$ cat src/rtl/shift_defs.sv
// Shared state encodings and shift-type constants for the right shifter and ALU decode.
package shift_defs;
  typedef enum logic [1:0] {
    ST_IDLE  = 2'd0,
    ST_SHIFT = 2'd1,
    ST_DONE  = 2'd2
  } state_t;

  localparam logic SHIFT_LOGICAL = 1'b0;
  localparam logic SHIFT_ARITH   = 1'b1;
endpackage

$ cat src/rtl/one_bit_shift_right.sv
// Single-position right shift with an explicit fill bit; purely combinational.
module one_bit_shift_right #(
  parameter int n = 32
) (
  input  logic [n-1:0] i_num,
  input  logic         i_fill,
  output logic [n-1:0] o_res
);
  assign o_res = {i_fill, i_num[n-1:1]};
endmodule

$ cat src/rtl/seq_shift_right_unit.sv
// Multi-cycle SRL/SRA: one bit per clock under a start/done handshake.
// done arrives shamt+1 cycles after accept; busy stalls the pipeline, flush kills the op.
module seq_shift_right_unit
  import shift_defs::*;
#(
  parameter int n  = 32,
  parameter int SW = $clog2(n)
) (
  input  logic          i_clk,
  input  logic          i_rst,
  input  logic          i_start,
  input  logic [n-1:0]  i_num,
  input  logic [SW-1:0] i_shamt,
  input  logic          i_arith,
  input  logic          i_flush,
  output logic          o_busy,
  output logic          o_done,
  output logic [n-1:0]  o_res
);
  state_t        r_state;
  state_t        w_next;
  logic          w_accept;
  logic [n-1:0]  r_res;
  logic [SW-1:0] r_cnt;
  logic          r_fill;
  logic [n-1:0]  w_shifted;

  one_bit_shift_right #(.n(n)) u_step (
    .i_num  (r_res),
    .i_fill (r_fill),
    .o_res  (w_shifted)
  );

  always_ff @(posedge i_clk) begin
    if (i_rst) begin
      r_state <= ST_IDLE;
    end else begin
      r_state <= w_next;
    end
  end

  always_comb begin
    w_next   = r_state;
    w_accept = 1'b0;
    case (r_state)
      ST_IDLE, ST_DONE: begin
        if (i_start) begin
          w_accept = 1'b1;
          w_next   = (i_shamt == '0) ? ST_DONE : ST_SHIFT;
        end else begin
          w_next = ST_IDLE;
        end
      end
      ST_SHIFT: begin
        if (r_cnt == SW'(1)) begin
          w_next = ST_DONE;
        end
      end
      default: w_next = ST_IDLE;
    endcase
    // Flush beats a same-cycle start: the request is dropped, not queued.
    if (i_flush) begin
      w_next   = ST_IDLE;
      w_accept = 1'b0;
    end
  end

  always_ff @(posedge i_clk) begin
    if (i_rst) begin
      r_res  <= '0;
      r_cnt  <= '0;
      r_fill <= 1'b0;
    end else if (w_accept) begin
      r_res  <= i_num;
      r_cnt  <= i_shamt;
      r_fill <= (i_arith == SHIFT_ARITH) & i_num[n-1];
    end else if (r_state == ST_SHIFT) begin
      r_res <= w_shifted;
      r_cnt <= r_cnt - SW'(1);
    end
  end

  assign o_busy = (r_state == ST_SHIFT);
  assign o_done = (r_state == ST_DONE);
  assign o_res  = r_res;
endmodule

$ cat config.mk
export PLATFORM = ihp-sg13g2
export DESIGN_NAME = seq_shift_right_unit
export DESIGN_NICKNAME = d
export VERILOG_FILES = /design/src/rtl/shift_defs.sv /design/src/rtl/one_bit_shift_right.sv /design/src/rtl/seq_shift_right_unit.sv
export SDC_FILE = /design/constraint.sdc
export NUM_CORES = 1
export LEC_CHECK = 0
export BUFFER_PORTS_ARGS = -buffer_cell sg13g2_buf_4
export CAP_MARGIN = 20
export CORE_ASPECT_RATIO = 1.5
export CORE_MARGIN = 22
export CORE_UTILIZATION = 45
export CTS_CLUSTER_DIAMETER = 200
export DETAILED_ROUTE_END_ITERATION = 6
export PLACE_DENSITY = 0.72
export SLEW_MARGIN = 20
export SYNTH_ARGS = -nofsm -noshare
export SYNTH_HDL_FRONTEND = slang
export SYNTH_SLANG_ARGS = --single-unit
$ cat constraint.sdc
create_clock -name i_clk -period 1 [get_ports i_clk]
set_input_delay 0.15 -clock i_clk [delete_from_list [all_inputs] [get_ports i_clk]]
set_output_delay 0.15 -clock i_clk [all_outputs]
set_load 0.03 [all_outputs]
==> results.py, run 1 <==
metrics = {
    "clocking": {
        "postCtsSetupBuffers": 0,
        "cts_tree": "done",
        "cts_root_buf": "buf_4",
        "cts_inserted_buffers": 9,
        "clk_pin_slew_ns": 0.04,
        "clk_path_buf_depth": 2,
        "cts_hold_buf": 0,
        "insertion_delay_ns": 0.23,
        "htree_levels": 3,
        "clock_sinks": 40,
    },
    "critical_path": {
        "cp_slowest_cell": "dfrbpq_2",
        "path_cells": "nand2b_2 -> inv_8 -> buf_2 -> buf_1 -> a22oi_1 -> a21oi_2",
        "start_kind": "flop",
        "crit_path_end_kind": "flop",
        "ff2ff_path_depth": 6,
        "arrival_ns": 1.06,
        "crit_required_ns": 1.10,
        "setup.worst_path.class": "reg2reg",
        "critPathMaxFanout": 8,
        "slowest_delay_ns": 0.20,
        "reg2reg_setup_slack_ns": 0.05,
    },
    "timing": {
        "fanout_violations": 0,
        "min_period_over_period_pct": 95.4,
        "relSlewSlack_pct": 90.3,
        "slew_viol_final": 0,
        "grt_setup_unrepaired": "true",
        "finalHoldViolations": 0,
        "setup_ws_ns": 0.0462,
        "max_freq_ghz": 1.05,
        "fin_crit_ns": 0.954,
        "setup_viol": 0,
        "worstMarginPinSlew_ns": 0.243,
        "hold_ws_ns": 0.0766,
        "fin_worst_skew_ns": 0.00238,
    },
    "power": {
        "peakVddDrop_mv": 11.6,
        "p_int_mw": 2.87,
        "p_leak_nw": 206,
        "swShare_pct": 19.3,
        "p_switching_mw": 0.685,
        "power_frac_clock_pct": 19.0,
        "finalPower_mw": 3.55,
        "power_frac_comb_pct": 15.5,
        "p_seq_share_pct": 65.4,
        "power_density_nw_per_um2": 652,
    },
    "final_layout": {
        "fin_area_um2": 5450,
        "syn_to_final_growth_pct": 41.9,
        "final_common_cell": "buf_4",
        "nNetsFinal": 382,
        "drive_above_1_share_pct": 49.4,
        "final_cell_mix": "86 x buf_4, 40 x tiehi, 39 x dfrbpq_1",
        "diodes": 0,
        "fillers": 439,
    },
    "global_routing": {
        "grt.overflow.total": 0,
        "grt_pass1_wl_um": 13200,
        "first_global_vias": 1950,
        "antenna_found_initial": 0,
        "grt_max_degree": 9,
        "grt_util_all_layers_pct": 6.66,
    },
    "route": {
        "drcViolationCount": 0,
        "firstDrtPassIters": 4,
        "vias": 1828,
        "top_layer": "Metal4",
        "routed_wl_um": 8630,
        "drtIter0Drc": 81,
        "wl_metal2_um": 5070,
        "routed-wl-metal3_um": 3420,
        "wl_metal4_um": 150,
        "wire_per_inst_um": 25.5,
        "vias_per_cell": 5.41,
        "ant_nets": 0,
    },
    "die": {
        "die_h_um": 157,
        "core_um2": 8210,
        "fp.dieW_um": 119,
        "start_util_pct": 46.8,
        "fp.dieArea_um2": 18800,
        "tapCellCount": 0,
        "io_pins": 76,
        "fp-row-count": 29,
    },
    "placement": {
        "hpwl_um": 7110,
        "dpl_worst_slack_ns": -0.00312,
        "place.gp.congestion": 0.513,
        "port_buffers": 75,
        "dpl_cell_area_um2": 5280,
    },
    "synth": {
        "synth_compound_area_share_pct": 24.3,
        "syn_inst": 202,
        "synth.avg_cell_area_um2": 19.0,
        "syn_area_um2": 3840,
        "netlist-cell-type-count": 28,
        "synth_comb_area_leader": "compound AO/OA/AOI/OAI gates",
        "ys_seq_area_share_pct": 51.1,
        "yosysWarnings": 1,
        "synth_mux_area_share_pct": 0.946,
        "synthSimpleGateAreaFrac_pct": 15.8,
        "synth-seq-cells": 40,
        "synth_xor_xnor_area_share_pct": 0.757,
    },
    "worst_hold_path": {
        "hold_path.class": "in2reg",
        "hold_path_depth": 2,
    },
    "status": {
        "status": "finished, final reports clean",
    },
    "job": {
        "cap_violations": 0,
    },
}
## what timing repair did
action / in CTS / in global routing
gates resized for setup: 3 / 3
endpoints found under the setup margin: 2 / 4
pin swaps: 0 / 0
cloned: 0 / 0
## cells in the mapped netlist
| master | count | area share (%) |
|---|---|---|
| nor4_1 | 2 | 0.57 |
| nand2_1 | 6 | 1.1 |
| nor2b_2 | 1 | 0.33 |
| buf_2 | 1 | 0.24 |
| nor2b_1 | 4 | 0.95 |
| nand4_1 | 1 | 0.28 |
| nor3_2 | 1 | 0.43 |
| xor2_1 | 2 | 0.76 |
| a21oi_2 | 31 | 12 |
| nand2b_2 | 1 | 0.38 |
| a22oi_1 | 34 | 9.6 |
| mux2_1 | 2 | 0.95 |
| nor2_1 | 5 | 0.95 |
| nand2_2 | 31 | 8.8 |
| and2_1 | 2 | 0.47 |
| nand3_1 | 1 | 0.24 |
| tiehi | 1 | 0.19 |
| nor3_1 | 3 | 0.71 |
| o21ai_1 | 3 | 0.71 |
| a221oi_1 | 1 | 0.38 |
| buf_1 | 7 | 1.3 |
| nand2b_1 | 1 | 0.24 |
| inv_8 | 1 | 0.47 |
| inv_1 | 4 | 0.57 |
| buf_8 | 7 | 4.3 |
| nand3b_1 | 1 | 0.33 |
| a21oi_1 | 8 | 1.9 |
| dfrbpq_1 | 40 | 51 |
## layout make-up
type	count	area (µm²)	area share, %
inverters	5	39.9	0.733
flip-flops and latches	40	1960	36.0
clock buffers	9	131	2.40
tie cells	40	290	5.33
multi-input cells	141	1610	29.5
repair buffers	103	1420	26.0
## critical path, delay by kind of cell (launching register included)
family / cells / cell delay, ns
buf+inv: 3 / 0.31
simple gates: 1 / 0.15
compound gates: 2 / 0.17
flops: 1 / 0.20
## per-layer routing
layer	GRT usage (%)	vias up
Metal3	9.17	21
Metal2	18.7	810
Metal1	-	997
Metal4	0	0
Metal5	0	-
## path summary, 6_finish.rpt
check	end	from
hold reg to reg	r_fill	r_fill
hold / removal	r_cnt[1]	i_rst
setup reg to reg	o_res[11]	r_state[1]
setup / recovery	o_res[11]	r_state[1]
## state kept, by name (all words and copies together) (netlist names)
name     count
o_res       32
r_cnt        5
r_fill       1
r_state      2
## power by group through the flow
stage / logic (mW) / registers [mW] / clock network, mW
after floorplan: 0.257 / 2.39 / 0
after global placement: 0.541 / 2.35 / 0
after detailed placement: 0.546 / 2.35 / 0
after CTS: 0.552 / 2.32 / 0.700
after global routing: 0.596 / 2.33 / 0.755
final: 0.552 / 2.32 / 0.676
## stage by stage
step	instances	utilization, %	setup TNS [ns]
2_1_floorplan	241	-	0
3_3_place_gp	329	64.3	0
3_5_place_dp	329	64.3	-0.00312
4_1_cts	338	66.1	0
5_1_grt	338	66.4	-0.000742
6_report	338	66.4	0
## kinds of logic (layout without fill, tap and decap cells)
group / after synthesis / after routing
AO/OA/AOI/OAI: 77 / 77
XOR/XNOR: 2 / 2
buffers and inverters: 20 / 117
flip-flops: 40 / 40
multiplexers: 2 / 2
other: 1 / 40
AND/OR/NAND/NOR: 60 / 60
(Power assumes the default switching activity.)
==> inputs of run 2 (changes only) <==
==> constraint.sdc (replaced) <==
create_clock -name i_clk -period 1.1 [get_ports i_clk]
set_input_delay 0.165 -clock i_clk [delete_from_list [all_inputs] [get_ports i_clk]]
set_output_delay 0.165 -clock i_clk [all_outputs]
set_load 0.03 [all_outputs]
==> results.py, run 2 (synthesis results as in run 1) <==
metrics = {
    "timing": {
        "slew_viol_final": 0,
        "hold_ws_ns": 0.0927,
        "worstMarginPinSlew_ns": 0.247,
        "fanout_violations": 0,
        "min_period_over_period_pct": 92.7,
        "tns_ns": 0,
        "fin_crit_ns": 1.02,
        "max_freq_ghz": 0.980,
        "finalHoldViolations": 0,
        "relSlewSlack_pct": 90.2,
        "grt_setup_unrepaired": "false",
        "fin_worst_skew_ns": 0.00461,
        "setup_viol": 0,
    },
    "power": {
        "p_int_mw": 2.59,
        "power_frac_comb_pct": 15.1,
        "finalPower_mw": 3.22,
        "power_density_nw_per_um2": 597,
        "p_leak_nw": 209,
        "power_frac_clock_pct": 19.3,
        "p_switching_mw": 0.624,
        "swShare_pct": 19.4,
        "peakVddDrop_mv": 5.74,
        "p_seq_share_pct": 65.6,
    },
    "clocking": {
        "cts_inserted_buffers": 9,
        "cts_root_buf": "buf_4",
        "clk_path_buf_depth": 2,
        "cts_tree": "done",
        "cts_hold_buf": 0,
        "insertion_delay_ns": 0.22,
        "htree_levels": 3,
        "clk_pin_slew_ns": 0.04,
        "clock_sinks": 40,
    },
    "route": {
        "routed-wl-metal3_um": 3410,
        "drcViolationCount": 0,
        "routed_wl_um": 8350,
        "drtIter0Drc": 130,
        "wl_metal2_um": 4760,
        "wl_metal4_um": 179,
        "vias": 1792,
        "wire_per_inst_um": 24.8,
        "vias_per_cell": 5.32,
        "ant_nets": 0,
        "firstDrtPassIters": 4,
    },
    "placement": {
        "port_buffers": 75,
        "dpl_cell_area_um2": 5230,
        "hpwl_um": 6790,
        "place.gp.congestion": 0.517,
    },
    "status": {
        "status": "finished, final reports clean",
    },
    "job": {
        "cap_violations": 0,
    },
    "final_layout": {
        "fin_area_um2": 5380,
        "fin_util_pct": 65.6,
        "nNetsFinal": 381,
        "largest_reg_flops": 32,
        "drive_above_1_share_pct": 49.3,
        "diodes": 0,
        "syn_to_final_growth_pct": 40.3,
        "final_common_cell": "buf_4",
        "fillers": 442,
        "final_cell_mix": "84 x buf_4, 40 x tiehi, 39 x dfrbpq_1",
    },
    "global_routing": {
        "use_metal4_pct": 0.103,
        "grt_util_all_layers_pct": 6.40,
        "first_global_vias": 1987,
        "grt.metal2_usage_pct": 17.5,
        "antenna_found_initial": 0,
        "grt_max_degree": 9,
        "grt_pass1_wl_um": 12900,
        "grt_util_metal3_pct": 9.08,
        "grt.busiest_layer": "Metal2",
        "grt.overflow.total": 0,
    },
    "worst_hold_path": {
        "hold_path.startpoint": "i_rst",
        "hold_end": "r_cnt[4]",
        "hold_path.class": "in2reg",
        "hold_path_depth": 2,
    },
    "critical_path": {
        "start_kind": "flop",
        "arrival_ns": 0.86,
        "r2r_end": "o_res[25]",
        "setup.worst_path.class": "reg2out",
        "critPathMaxFanout": 8,
        "crit_required_ns": 0.94,
        "r2r_start": "r_state[0]",
        "reg2reg_setup_slack_ns": 0.10,
        "cp-startpoint": "r_state[1]",
        "crit_path_end_kind": "output pin",
        "ff2ff_path_depth": 5,
    },
    "die": {
        "die_h_um": 157,
        "fp-row-count": 29,
        "io_pins": 76,
        "start_util_pct": 46.8,
        "fp.dieArea_um2": 18800,
        "fp.dieW_um": 119,
        "core_um2": 8210,
        "tapCellCount": 0,
    },
}
-- run 2: changes by cell type in the layout (fill, tap and decap cells not counted), sizes merged --
| cell | change |
|---|---|
| buf | -1 |
-- run 2: power by group through the flow --
stage | clock (mW) | sequential, mW | combinational [mW]
floorplan | 0 | 2.18 | 0.234
global placement | 0 | 2.13 | 0.479
detailed placement | 0 | 2.13 | 0.482
CTS | 0.648 | 2.11 | 0.484
global route | 0.694 | 2.11 | 0.526
finish | 0.622 | 2.11 | 0.485
-- run 2: worst max path at each step --
stage,endpoint,slack (ns),cells past startpoint
finish,o_busy,0.08,5
global route,o_res[11],0.02,5
CTS,o_busy,0.0008,5
detailed placement,o_res[3],0.03,6
global placement,o_res[3],0.05,6
floorplan,o_res[22],0.21,6
-- run 2: layer usage --
layer	share of wire, %	up-vias
Metal1	-	988
Metal2	57	775
Metal3	41	29
Metal4	2.1	0
Metal5	0	-
-- run 2: stage by stage --
step           std cells  setup slack [ns]
2_1_floorplan        241             0.212
3_3_place_gp         327            0.0453
3_5_place_dp         327            0.0324
4_1_cts              336          0.000835
5_1_grt              337            0.0154
6_report             337            0.0798
-- run 2: final cells by class --
cell class	count	area, µm²	share of cell area, %
Timing Repair Buffer	102	1360	25.2
Inverter	5	39.9	0.741
Sequential cell	40	1960	36.4
Tie cell	40	290	5.39
Multi-Input combinational cell	141	1610	29.8
Clock buffer	9	131	2.43
-- run 2: timing repair --
item                                    CTS  global route
resized for setup                         0             5
setup buffers                             0             1
endpoints found under the setup margin    0            15
-- run 2: worst max-delay path, cell delays in order (launching register included) --
cell,delay [ns]
dfrbpq_2,0.19
nand2b_2,0.15
inv_8,0.04
buf_8,0.08
buf_2,0.09
buf_8,0.08
==> inputs of run 3 (changes only) <==
--- a/config.mk
+++ b/config.mk
@@ -9,10 +9,10 @@
 export CAP_MARGIN = 20
 export CORE_ASPECT_RATIO = 1.5
 export CORE_MARGIN = 22
-export CORE_UTILIZATION = 45
+export CORE_UTILIZATION = 56
 export CTS_CLUSTER_DIAMETER = 200
 export DETAILED_ROUTE_END_ITERATION = 6
-export PLACE_DENSITY = 0.72
+export PLACE_DENSITY = 0.88
 export SLEW_MARGIN = 20
 export SYNTH_ARGS = -nofsm -noshare
 export SYNTH_HDL_FRONTEND = slang
==> results.py, run 3 (synthesis results as in run 1) <==
metrics = {
    "global_routing": {
        "grt_util_all_layers_pct": 7.71,
        "antenna_found_initial": 0,
        "grt_pass1_wl_um": 13500,
        "grt_max_degree": 9,
        "grt.overflow.total": 0,
        "first_global_vias": 1911,
    },
    "route": {
        "routed_wl_um": 8860,
        "drtIter0Drc": 152,
        "ant_nets": 0,
        "firstDrtPassIters": 4,
        "vias_per_cell": 5.57,
        "vias": 1888,
        "drcViolationCount": 0,
        "wire_per_inst_um": 26.1,
    },
    "timing": {
        "fin_crit_ns": 1.03,
        "grt_setup_unrepaired": "true",
        "hold_ws_ns": 0.0978,
        "finalHoldViolations": 0,
        "worstMarginPinSlew_ns": 0.280,
        "min_period_over_period_pct": 93.5,
        "setup_viol": 0,
        "slew_viol_final": 0,
        "fanout_violations": 0,
        "fin_worst_skew_ns": 0.00543,
        "relSlewSlack_pct": 88.8,
        "setup_ws_ns": 0.0717,
        "max_freq_ghz": 0.972,
    },
    "power": {
        "peakVddDrop_mv": 4.00,
        "finalPower_mw": 3.24,
        "p_leak_nw": 114,
        "power_density_nw_per_um2": 595,
    },
    "clocking": {
        "htree_levels": 3,
        "cts_root_buf": "buf_4",
        "clock_sinks": 40,
        "cts_tree": "done",
        "clk_pin_slew_ns": 0.04,
        "clk_path_buf_depth": 2,
        "insertion_delay_ns": 0.23,
        "cts_hold_buf": 0,
        "cts_inserted_buffers": 9,
    },
    "critical_path": {
        "setup.worst_path.class": "reg2reg",
        "cp.buffers_inverters": 3,
        "crit_top_cell": "buf_1",
        "crit_path_end_kind": "flop",
        "crit_required_ns": 1.20,
        "critPathTopFamily": "simple AND/OR/NAND/NOR gates",
        "slowest_delay_ns": 0.19,
        "path_cells": "nand2b_2 -> buf_1 -> buf_1 -> buf_1 -> nor3_2 -> a22oi_1 -> a21oi_1",
        "start_kind": "flop",
        "arrival_ns": 1.13,
        "cp_slowest_cell": "dfrbpq_1",
        "critPathMaxFanout": 5,
    },
    "job": {
        "cap_violations": 0,
    },
    "final_layout": {
        "fillers": 280,
        "final_common_cell": "buf_4",
        "final_cell_mix": "88 x buf_4, 40 x dfrbpq_1, 40 x tiehi",
        "syn_to_final_growth_pct": 41.9,
        "largest_reg_flops": 32,
        "nNetsFinal": 383,
        "diodes": 0,
        "drive_above_1_share_pct": 48.4,
    },
    "placement": {
        "hpwl_um": 7320,
        "dpl_worst_slack_ns": 0.0541,
        "port_buffers": 75,
        "place.gp.congestion": 0.505,
    },
    "die": {
        "core_um2": 6600,
        "die_h_um": 145,
        "tapCellCount": 0,
        "io_pins": 76,
        "fp.dieArea_um2": 16200,
        "fp.dieW_um": 112,
        "fp-row-count": 26,
        "start_util_pct": 58.1,
    },
    "status": {
        "status": "finished, final reports clean",
    },
    "worst_hold_path": {
        "hold_path.class": "in2reg",
    },
}
## run 3: cell count changes in the layout (fill, tap and decap cells not counted)
cell,change
buf_1,+3
buf_2,-7
buf_4,+4
buf_8,+2
dfrbpq_1,+1
dfrbpq_2,-1
## run 3: power by group
group          switching [mW]  internal (mW)
Combinational           0.262          0.244
Clock                   0.321          0.300
Sequential             0.0513           2.06
Total                   0.634           2.61
## run 3: cell type report
class	count	area [µm²]	share of cell area, %
timing repair buffer	104	1420	26.1
clock buffer	9	131	2.40
sequential	40	1960	36.0
tie	40	290	5.33
inverter	5	39.9	0.733
multi-input combinational	141	1610	29.5
## run 3: timing repair
action / CTS / global route
endpoints found under the setup margin: 0 / 1
resized for setup: 0 / 1
setup buffers: 0 / 2
## run 3: final timing paths
check | startpoint | endpoint | slack (ns) | cells after the start
min reg2reg | r_fill | r_fill | 0.32 | 2
min | i_rst | o_res[7] | 0.1 | 2
max reg2reg | r_state[1] | r_cnt[2] | 0.07 | 7
max | r_state[1] | r_cnt[2] | 0.07 | 7
## run 3: metal layers
metal   routed length [µm]  global-route usage [%]  vias up
Metal3                3300                    9.86       39
Metal4                 159                       0        0
Metal1                   -                       -      993
Metal5                   0                       0        -
Metal2                5400                    22.5      856
## run 3: worst register-to-register path, stage delays in order, from the launching register on
cell	delay, ns
dfrbpq_1	0.19
nand2b_2	0.16
buf_1	0.09
buf_1	0.06
buf_1	0.11
nor3_2	0.12
a22oi_1	0.08
a21oi_1	0.09
## run 3: through the flow
stage | std cells | cell area, µm² | utilization [%] | TNS [ns]
3_5_place_dp | 328 | 5300 | 80.2 | 0
3_3_place_gp | 328 | 5300 | 80.2 | 0
5_1_grt | 339 | 5450 | 82.4 | -0.0118
2_1_floorplan | 241 | 4120 | - | 0
4_1_cts | 337 | 5430 | 82.2 | 0
6_report | 339 | 5450 | 82.4 | 0
